**src/rtl/mem_arb_pkg.sv**
```systemverilog
// Shared types and constants for the unified-memory port arbiter.
package mem_arb_pkg;

  typedef enum logic [1:0] {
    OWN_NONE = 2'd0,
    OWN_PC   = 2'd1,
    OWN_LDST = 2'd2
  } owner_t;

  localparam int RD_LAT_MAX     = 4;
  localparam int STARVE_MAX_DEF = 4;

  // Owner tag pushed into the response pipeline for this cycle's command.
  function automatic owner_t read_owner(input logic rd_gnt, input logic is_ldst);
    owner_t own;
    if (!rd_gnt) begin
      own = OWN_NONE;
    end else if (is_ldst) begin
      own = OWN_LDST;
    end else begin
      own = OWN_PC;
    end
    return own;
  endfunction

endpackage

```
**src/rtl/rd_tag_pipe.sv**
```systemverilog
// RD_LAT-deep owner-tag shift register; the tag leaving it marks which
// requester owns the read data arriving from memory this cycle.
module rd_tag_pipe
  import mem_arb_pkg::*;
#(
  parameter int RD_LAT = 1
) (
  input  logic       clk,
  input  logic       clr_n,
  input  logic [1:0] tag_i,
  output logic [1:0] tag_o
);

  // Out-of-range latencies are clamped so the array is never empty.
  localparam int DEPTH = (RD_LAT < 1) ? 1 : ((RD_LAT > RD_LAT_MAX) ? RD_LAT_MAX : RD_LAT);

  owner_t pipe_q [DEPTH];
  owner_t pipe_d [DEPTH];

  // Next-state: shift one stage per cycle, new tag enters at stage 0.
  always_comb begin
    pipe_d[0] = owner_t'(tag_i);
    for (int i = 1; i < DEPTH; i++) begin
      pipe_d[i] = pipe_q[i-1];
    end
  end

  // Stage registers; clearing drops every in-flight read.
  always_ff @(posedge clk or negedge clr_n) begin
    if (!clr_n) begin
      for (int i = 0; i < DEPTH; i++) begin
        pipe_q[i] <= OWN_NONE;
      end
    end else begin
      pipe_q <= pipe_d;
    end
  end

  assign tag_o = pipe_q[DEPTH-1];

endmodule

```
**src/rtl/mem_port_arbiter.sv**
```systemverilog
// Arbitrates a single-port fixed-latency RAM between CPU fetch and load/store.
// Optional starvation guard: define MEM_ARB_STARVE_GUARD_EN.
module mem_port_arbiter
  import mem_arb_pkg::*;
#(
  parameter int IW         = 32,
  parameter int RD_LAT     = 1,
  parameter int STARVE_MAX = STARVE_MAX_DEF
) (
  input  logic          clk,
  input  logic          reset,
  input  logic [IW-1:0] i_pc_addr,
  input  logic          i_pc_rd,
  input  logic [3:0]    i_pc_byte_en,
  output logic          o_pc_waitrequest,
  output logic [IW-1:0] o_pc_rddata,
  output logic          o_pc_rddatavalid,
  input  logic [IW-1:0] i_ldst_addr,
  input  logic          i_ldst_rd,
  input  logic          i_ldst_wr,
  input  logic [IW-1:0] i_ldst_wrdata,
  input  logic [3:0]    i_ldst_byte_en,
  output logic          o_ldst_waitrequest,
  output logic [IW-1:0] o_ldst_rddata,
  output logic          o_ldst_rddatavalid,
  output logic [IW-1:0] o_mem_addr,
  output logic          o_mem_rd,
  output logic          o_mem_wr,
  output logic [IW-1:0] o_mem_wrdata,
  output logic [3:0]    o_mem_byte_en,
  input  logic [IW-1:0] i_mem_rddata
);

  logic   pc_req_s;
  logic   ls_req_s;
  logic   force_pc_s;
  logic   gnt_pc_s;
  logic   gnt_ls_s;
  owner_t tag_in_s;
  logic [1:0] tag_out_s;

  assign pc_req_s = i_pc_rd;
  assign ls_req_s = i_ldst_rd | i_ldst_wr;

`ifdef MEM_ARB_STARVE_GUARD_EN
  localparam int CW = $clog2(STARVE_MAX + 2);
  localparam logic [CW-1:0] STARVE_LIM = CW'(STARVE_MAX);

  logic [CW-1:0] starve_q;
  logic [CW-1:0] starve_d;

  assign force_pc_s = (starve_q == STARVE_LIM);

  // Count consecutive load/store wins over a pending fetch, saturating.
  always_comb begin
    starve_d = starve_q;
    if (!i_pc_rd || gnt_pc_s) begin
      starve_d = {CW{1'b0}};
    end else if (gnt_ls_s && (starve_q != STARVE_LIM)) begin
      starve_d = starve_q + {{(CW-1){1'b0}}, 1'b1};
    end else begin
      starve_d = starve_q;
    end
  end

  // Starvation counter register.
  always_ff @(posedge clk or negedge reset) begin
    if (!reset) begin
      starve_q <= {CW{1'b0}};
    end else begin
      starve_q <= starve_d;
    end
  end
`else
  localparam int STARVE_MAX_UNUSED = STARVE_MAX;
  assign force_pc_s = 1'b0;
`endif

  // Grant: load/store wins conflicts unless the fetch is being forced through.
  always_comb begin
    gnt_pc_s = 1'b0;
    gnt_ls_s = 1'b0;
    if (!reset) begin
      gnt_pc_s = 1'b0;
      gnt_ls_s = 1'b0;
    end else if (ls_req_s && !(pc_req_s && force_pc_s)) begin
      gnt_ls_s = 1'b1;
    end else if (pc_req_s) begin
      gnt_pc_s = 1'b1;
    end else begin
      gnt_pc_s = 1'b0;
      gnt_ls_s = 1'b0;
    end
  end

  // Memory command mux; idle cycles present the fetch fields.
  always_comb begin
    o_mem_addr    = i_pc_addr;
    o_mem_rd      = 1'b0;
    o_mem_wr      = 1'b0;
    o_mem_wrdata  = {IW{1'b0}};
    o_mem_byte_en = i_pc_byte_en;
    if (gnt_ls_s) begin
      o_mem_addr    = i_ldst_addr;
      o_mem_rd      = i_ldst_rd & ~i_ldst_wr;
      o_mem_wr      = i_ldst_wr;
      o_mem_wrdata  = i_ldst_wrdata;
      o_mem_byte_en = i_ldst_byte_en;
    end else if (gnt_pc_s) begin
      o_mem_rd      = 1'b1;
    end else begin
      o_mem_rd      = 1'b0;
    end
  end

  assign o_pc_waitrequest   = ~reset | (pc_req_s & ~gnt_pc_s);
  assign o_ldst_waitrequest = ~reset | (ls_req_s & ~gnt_ls_s);

  assign tag_in_s = read_owner(o_mem_rd, gnt_ls_s);

  rd_tag_pipe #(
    .RD_LAT (RD_LAT)
  ) u_tag_pipe (
    .clk   (clk),
    .clr_n (reset),
    .tag_i (tag_in_s),
    .tag_o (tag_out_s)
  );

  // Response steering from the tag leaving the pipeline.
  always_comb begin
    o_pc_rddatavalid   = 1'b0;
    o_ldst_rddatavalid = 1'b0;
    case (owner_t'(tag_out_s))
      OWN_PC:   o_pc_rddatavalid   = 1'b1;
      OWN_LDST: o_ldst_rddatavalid = 1'b1;
      OWN_NONE: o_pc_rddatavalid   = 1'b0;
      default:  o_pc_rddatavalid   = 1'b0;
    endcase
  end

  assign o_pc_rddata   = i_mem_rddata;
  assign o_ldst_rddata = i_mem_rddata;

endmodule

```
**config.mk**
```make
export PLATFORM = ihp-sg13g2
export DESIGN_NAME = mem_port_arbiter
export DESIGN_NICKNAME = d
export VERILOG_FILES = /design/src/rtl/mem_arb_pkg.sv /design/src/rtl/rd_tag_pipe.sv /design/src/rtl/mem_port_arbiter.sv
export SDC_FILE = /design/constraint.sdc
export NUM_CORES = 1
export LEC_CHECK = 0
export BUFFER_PORTS_ARGS = -buffer_cell sg13g2_buf_1
export CAP_MARGIN = 30
export CORE_AREA = 24 24 111 114
export CTS_BUF_LIST = sg13g2_buf_16
export DETAILED_ROUTE_END_ITERATION = 8
export DIE_AREA = 0 0 135 138
export GPL_TIMING_DRIVEN = 0
export PLACE_DENSITY = 0.83
export SYNTH_ARGS = -nofsm -noshare
export SYNTH_HDL_FRONTEND = slang
export SYNTH_SLANG_ARGS = --single-unit
export TNS_END_PERCENT = 100
```
**constraint.sdc**
```tcl
create_clock -name clk -period 0.8 [get_ports clk]
set_input_delay 0.04 -clock clk [delete_from_list [all_inputs] [get_ports clk]]
set_output_delay 0.04 -clock clk [all_outputs]
set_load 0.02 [all_outputs]
```
### Word-level counts from Yosys, hierarchy flattened

Index checks and enable logic that the tools add are counted.

| storage, ports and cells | value |
|---|---|
| register bits after elaboration | 2 |
| input port bits | 141 |
| word-level logic and storage cells | 28 |

| cells by class | value |
|---|---|
| equal/unequal tests | 2 |
| muxes and demuxes | 15 |
| bitwise operators | 10 |

Operators with widths:

| kind | number |
|---|---|
| two-way mux 32 bit | 2 |
| two-way mux 1 bit | 10 |
| two-way mux 2 bit | 2 |
| two-way mux 4 bit | 1 |
| inverter 1 bit | 4 |
| bitwise AND 1 bit | 3 |
| OR 1 bit | 3 |
| == test 2 x 1 -> 1 bit (second input constant) | 1 |
| == test 2 bit (second input constant) | 1 |

### Logic depth before layout (Yosys ltp)

Gate-level depths: netlist of run 1.

| logic depth | value |
|---|---|
| word-level depth | 6 |
| mapped depth | 5 |
| depth with buffers taken out | 2 |

### Cells and area by module

From an unflattened synthesis of run 1, not the netlist that was laid out.

| unflattened totals | value |
|---|---|
| cell total of the unflattened synthesis | 187 |
| area total of the unflattened synthesis | 1992.2 um^2 |

Modules (own cells, without submodules):

| module | instances | cells each | area each (um^2) | sequential area each (um^2) |
|---|---|---|---|---|
| mem_port_arbiter | 1 | 185 | 1894.2 | 0.0 |
| rd_tag_pipe | 1 | 2 | 98.0 | 98.0 |

### Least setup slack after synthesis of run 1

No wires, ideal clock.

| timing | value |
|---|---|
| path type | input port to output port |
| start | input i_ldst_rd |
| end | output o_mem_addr[0] |
| arrival | 0.566 ns |
| path slack | 0.194 ns |
| cell stages on the path | 4 |
| path through | o21ai_1 -> buf_8 -> buf_16 -> mux2_1 |

| on the way | value |
|---|---|
| word-level cells in the longest chain between the ends | 4 |

Ends and longest elaborated chain:

| what | RTL line | text |
|---|---|---|
| start, declared | mem_port_arbiter.sv:19 | `input logic i_ldst_rd,` |
| OR 1 bit | mem_port_arbiter.sv:43 | `assign ls_req_s = i_ldst_rd \| i_ldst_wr;` |
| two-way mux 1 bit | mem_port_arbiter.sv:86 | `end else if (ls_req_s && !(pc_req_s && force_pc_s)) begin` |
| two-way mux 1 bit | mem_port_arbiter.sv:83 | `if (!reset) begin` |
| two-way mux 32 bit | mem_port_arbiter.sv:103 | `if (gnt_ls_s) begin` |
| end, declared | mem_port_arbiter.sv:26 | `output logic [IW-1:0] o_mem_addr,` |

No other way between the ends.

### Worst setup path in the final report of run 1

| timing | value |
|---|---|
| start | input i_ldst_rd |
| end | output o_mem_addr[17] |

Same word-level chain as after synthesis.

==> out/metrics.yaml, run 1 <==
outcome: "complete, but fails checks"
violations: "negative setup slack"
cp-start-kind: "primary input"
grt_max_degree: 9
syn_area_sq_um: 1990
slowest_delay_ns: 0.18
finalInstanceArea_sq_um: 4970
drc: 0
vdd_drop_max_mv: 2.71
powerDensity_nw_per_um2: 417
die_area_sq_um: 18600
yosysUniqueCellTypes: 13
crit_fanout: 8
required_ns: 0.76
ant_nets: 0
crit_slowest_cell: "mux2_1"
track_usage_pct: 8.99
setup_ws_ns: -0.0156
cap_violations: 0
tns_ns: -0.119
final_hold_viol_count: 0
clock-sinks: 2
cp_num_cells: 7
fp-row-count: 23
hpwl_um: 11900
coreArea_sq_um: 7550
insertedDiodeCount: 0
maxSlewHeadroom_pct: 94.9
tap-cell-count: 0
fin_crit_ns: 0.816
drt_iter0_markers: 125
hold_buffers: 0
cts-buffers-inserted: 3
dpl_worst_slack_ns: -0.451
yosysSeqAreaShare_pct: 4.92
clockBufferDepth: 2
setup_viol: 23
vias: 1773
power.total_uw: 2070
fin_hold_ws_ns: 0.0443
end_kind: "output pin"
ys_seq_elements: 2
synth.net_count: 328
fin_crit_sh_pct: 102
drive_gt1_share_pct: 21.0
h-tree-depth: 1
drtPass1Iterations: 4
path_class: "in2out"
overflow: 0
hold_class: "in2reg"
grt_pass1_wl_um: 17500
cp_num_buf_inv: 5
path_cells: "buf_16 -> o21ai_1 -> buf_8 -> buf_16 -> buf_16 -> mux2_1 -> buf_8"
leakage_uw: 0.223
fin_nets: 590
crit_family: "buffers and inverters"
place_area_sq_um: 3830
yosysWarningCount: 1
rsz0062_at_grt: "true"
clk_pin_slew_ns: 0.02
final_max_slew_viol_count: 0
syn_avg_cell_area_sq_um: 10.7
synth.largest_area_cell: "mux2_1"
syn_inst: 187
dieHeight_um: 138
fmax_mhz: 1230
avgViaCountPerCell: 3.97
place_congestion: 0.626
io_pins: 279
start_util_pct: 26.4
die_x_um: 135
holdPathStages: 2
area_growth_pct: 149
cpMostUsedCell: "buf_16"
cts_tree: "done"
grt_pass1_vias: 1907
worstPathArrival_ns: 0.78
antenna_found_initial: 0
portBuffers: 246
wl_per_cell_um: 29.7
wirelength_um: 13300
synth_top_area_share_pct: 32.8
worstMarginPinSlew_ns: 0.127
cts-root-buf: "buf_16"
fillers: 386
drv_fanout: 0
largest_register_ffs: 2
synth_area_leaders: "mux2_1 33%, buf_1 23%, nor2_1 12%"
-- power by group --
part	switching (uW)	internal, uW	total, uW
clock network	90.8	543	634
logic	586	709	1300
registers	0.996	139	140
total	678	1390	2070
-- what timing repair did --
item,in CTS,in global routing
setup buffers,4,1
pin swaps,1,1
endpoints found under the setup margin,66,57
resized for setup,125,18
-- cells in the mapped netlist (all sizes together) --
master	instances
nor2b	4
o21ai	2
inv	34
nor4	1
nor2	33
mux2	36
dfrbpq	2
and2	2
nand2	1
buf	72
-- per-layer routing --
metal / vias up / routed length [um] / global-route usage [%]
Metal1: 1020 / - / -
Metal2: 721 / 7560 / 23.2
Metal3: 32 / 5470 / 13.4
Metal4: 0 / 228 / 0.313
Metal5: - / 0 / 0
-- cells by family (layout without fill, tap and decap cells) --
logic type	Yosys count	count (layout)	synth area share, %
buf+inv	106	366	45.7
simple gates	41	41	15.7
mux	36	36	32.8
compound gates	2	2	0.911
flops	2	2	4.92
-- per-stage QoR --
step / utilization (%) / cells
floorplan: - / 187
global placement: 50.0 / 433
detailed placement: 50.7 / 440
CTS: 63.4 / 447
global route: 65.8 / 447
finish: 65.8 / 447
-- layout make-up --
type / instances / area [sq um] / share of cell area [%]
Buffer: 71 / 760 / 15.3
Multi-Input combinational cell: 79 / 1040 / 21.0
Clock buffer: 3 / 136 / 2.74
Inverter: 34 / 185 / 3.73
Timing Repair Buffer: 258 / 2750 / 55.3
Sequential cell: 2 / 98.0 / 1.97
-- cell usage in the layout (no fill, tap or decap), drive strengths merged --
cell / count
and2: 2
buf: 332
dfrbpq: 2
inv: 34
mux2: 36
nand2: 1
nor2: 33
nor2b: 4
nor4: 1
o21ai: 2
-- worst paths after layout --
| check | start | to |
|---|---|---|
| setup / recovery | i_ldst_rd | o_mem_addr[17] |
| hold / removal | i_ldst_rd | u_tag_pipe.tag_o[0]$_DFF_PN0_ |
| min in group asynchronous | reset | u_tag_pipe.tag_o[0]$_DFF_PN0_ |
| max in group asynchronous | reset | u_tag_pipe.tag_o[1]$_DFF_PN0_ |
Note: power is estimated with default switching activity, not from simulation.
==> run 2: changes to the inputs <==
GPL_TIMING_DRIVEN = not set   (was 0)
==> run 2 against run 1 <==
The run still ends with negative setup slack unresolved. Fmax grew 1.7%. Worst setup slack improved by 0.014 ns. Non-clock buffer count fell by 123. Sequential cell count unchanged. Sequential power hardly changed. Worst hold slack better by 0.036 ns. Critical path type unchanged. Cell count fell by 28%. Sequential share of layout area up 0.89 points. Critical path depth unchanged. Global-route usage shrank 2.3 points. Die area is the same.
==> out/metrics.yaml, run 2 (synthesis gave the netlist of run 1 again) <==
hold_start: "i_mem_rddata[16]"
avgViaCountPerCell: 4.32  # +9.0%
grtUsagemetal3_pct: 10.1  # -3.4 points
fmax_mhz: 1250  # +1.7%
cap_violations: 0  # unchanged
required_ns: 0.76  # about the same
vdd_drop_max_mv: 7.23  # +170%
path_class: "in2out"
path_cells: "buf_16 -> o21ai_1 -> buf_2 -> buf_8 -> buf_16 -> mux2_1 -> buf_2"
slowest_delay_ns: 0.16  # -0.02 ns
grt_use_metal2_pct: 17.1  # -6.1 points
fin_crit_sh_pct: 100  # -1.7 points
place_area_sq_um: 2810  # -27%
clock-sinks: 2  # unchanged
powerDensity_nw_per_um2: 475  # +14%
hpwl_um: 8830  # -26%
worstPathArrival_ns: 0.76  # -0.02 ns
setup_viol: 1  # -96%
grt_max_degree: 9  # unchanged
h-tree-depth: 1  # unchanged
overflow: 0  # unchanged
dp.cells: 317  # -28%
place_congestion: 0.615  # -1.7%
portBuffers: 182  # -26%
vias: 1401  # -21%
area_growth_pct: 71.7
leakage_uw: 0.287  # +29%
cts-root-buf: "buf_16"
critPathLaunch: "i_ldst_wr"
track_usage_pct: 6.66  # -2.3 points
drt_iter0_markers: 62  # -50%
end_kind: "output pin"
grt_pass1_wl_um: 13100  # -25%
crit_slowest_cell: "mux2_1"
finalInstanceArea_sq_um: 3420  # -31%
maxSlewHeadroom_pct: 94.6  # -0.29 points
cts_tree: "done"
tap-cell-count: 0  # unchanged
top_usage_layer: "Metal2"
setup_ws_ns: -0.00181  # +0.0138 ns
drc: 0  # unchanged
worstMarginPinSlew_ns: 0.134  # +0.00737 ns
layout_common_cells: "142 x buf_1, 42 x buf_2, 36 x mux2_1, 34 x inv_1, 33 x nor2_1"
final_hold_viol_count: 0  # unchanged
drive_gt1_share_pct: 20.7  # -0.35 points
die_area_sq_um: 18600  # unchanged
grt_pass1_vias: 1537  # -19%
violations: "negative setup slack"
fin_nets: 467  # -21%
coreArea_sq_um: 7550  # unchanged
rsz0062_at_grt: "true"
cp_num_buf_inv: 5  # unchanged
antenna_found_initial: 0  # unchanged
fin_crit_ns: 0.802  # -0.0138 ns
ant_nets: 0  # unchanged
io_pins: 279  # unchanged
wirelength_um: 9610  # -27%
insertedDiodeCount: 0  # unchanged
fp-row-count: 23  # unchanged
use_metal4_pct: 0.193  # -0.12 points
wl_per_cell_um: 29.7  # about the same
crit_fanout: 8  # unchanged
cp-start-kind: "primary input"
largest_register_ffs: 2  # unchanged
start_util_pct: 26.4  # unchanged
die_x_um: 135  # unchanged
crit_family: "buffers and inverters"
cts-buffers-inserted: 3  # unchanged
hold_buffers: 0  # unchanged
final_max_slew_viol_count: 0  # unchanged
drtPass1Iterations: 4  # unchanged
final_common_cell: "buf_1"
drv_fanout: 0  # unchanged
clockBufferDepth: 2  # unchanged
instances_no_fill: 324  # -28%
dpl_worst_slack_ns: -0.122  # +0.329 ns
fin_hold_ws_ns: 0.0800  # +0.0357 ns
hold_class: "in2out"
tns_ns: -0.00181  # +0.118 ns
outcome: "complete, but fails checks"
dieHeight_um: 138  # unchanged
run 2: power breakdown:
group | internal, uW | switching, uW
clock network | 543 | 87.8
registers | 139 | 0.799
logic | 462 | 391
run 2: path summary, 6_finish.rpt:
path	depth (start not counted)	endpoint
max in group asynchronous	2	u_tag_pipe.tag_o[1]$_DFF_PN0_
worst max-delay path	7	o_mem_byte_en[0]
min in group asynchronous	2	u_tag_pipe.tag_o[0]$_DFF_PN0_
worst min-delay path	0	o_ldst_rddata[16]
run 2: layer usage:
layer	vias up	wire (um)
Metal1	771	-
Metal2	595	5500
Metal3	35	4000
Metal4	0	112
Metal5	-	0
run 2: repair_timing:
| item | CTS | global route |
|---|---|---|
| setup buffers | 4 | 0 |
| gates resized for setup | 55 | 22 |
| setup endpoints to repair | 56 | 56 |
| pin swaps | 1 | 0 |
| endpoints found under the hold margin | 0 | 0 |
run 2: area by class of cell:
class | instances | area (sq um)
fill | 486 | 4130
multi-input combinational | 79 | 983
clock buffer | 3 | 136
timing repair buffer | 206 | 2020
inverter | 34 | 185
sequential | 2 | 98.0
run 2: stage by stage:
stage	utilization (%)	total power (uW)
after CTS	43.8	1590
after global routing	45.3	1700
final	45.3	1620
after detailed placement	37.2	823
after global placement	37.2	806
after floorplan	-	722
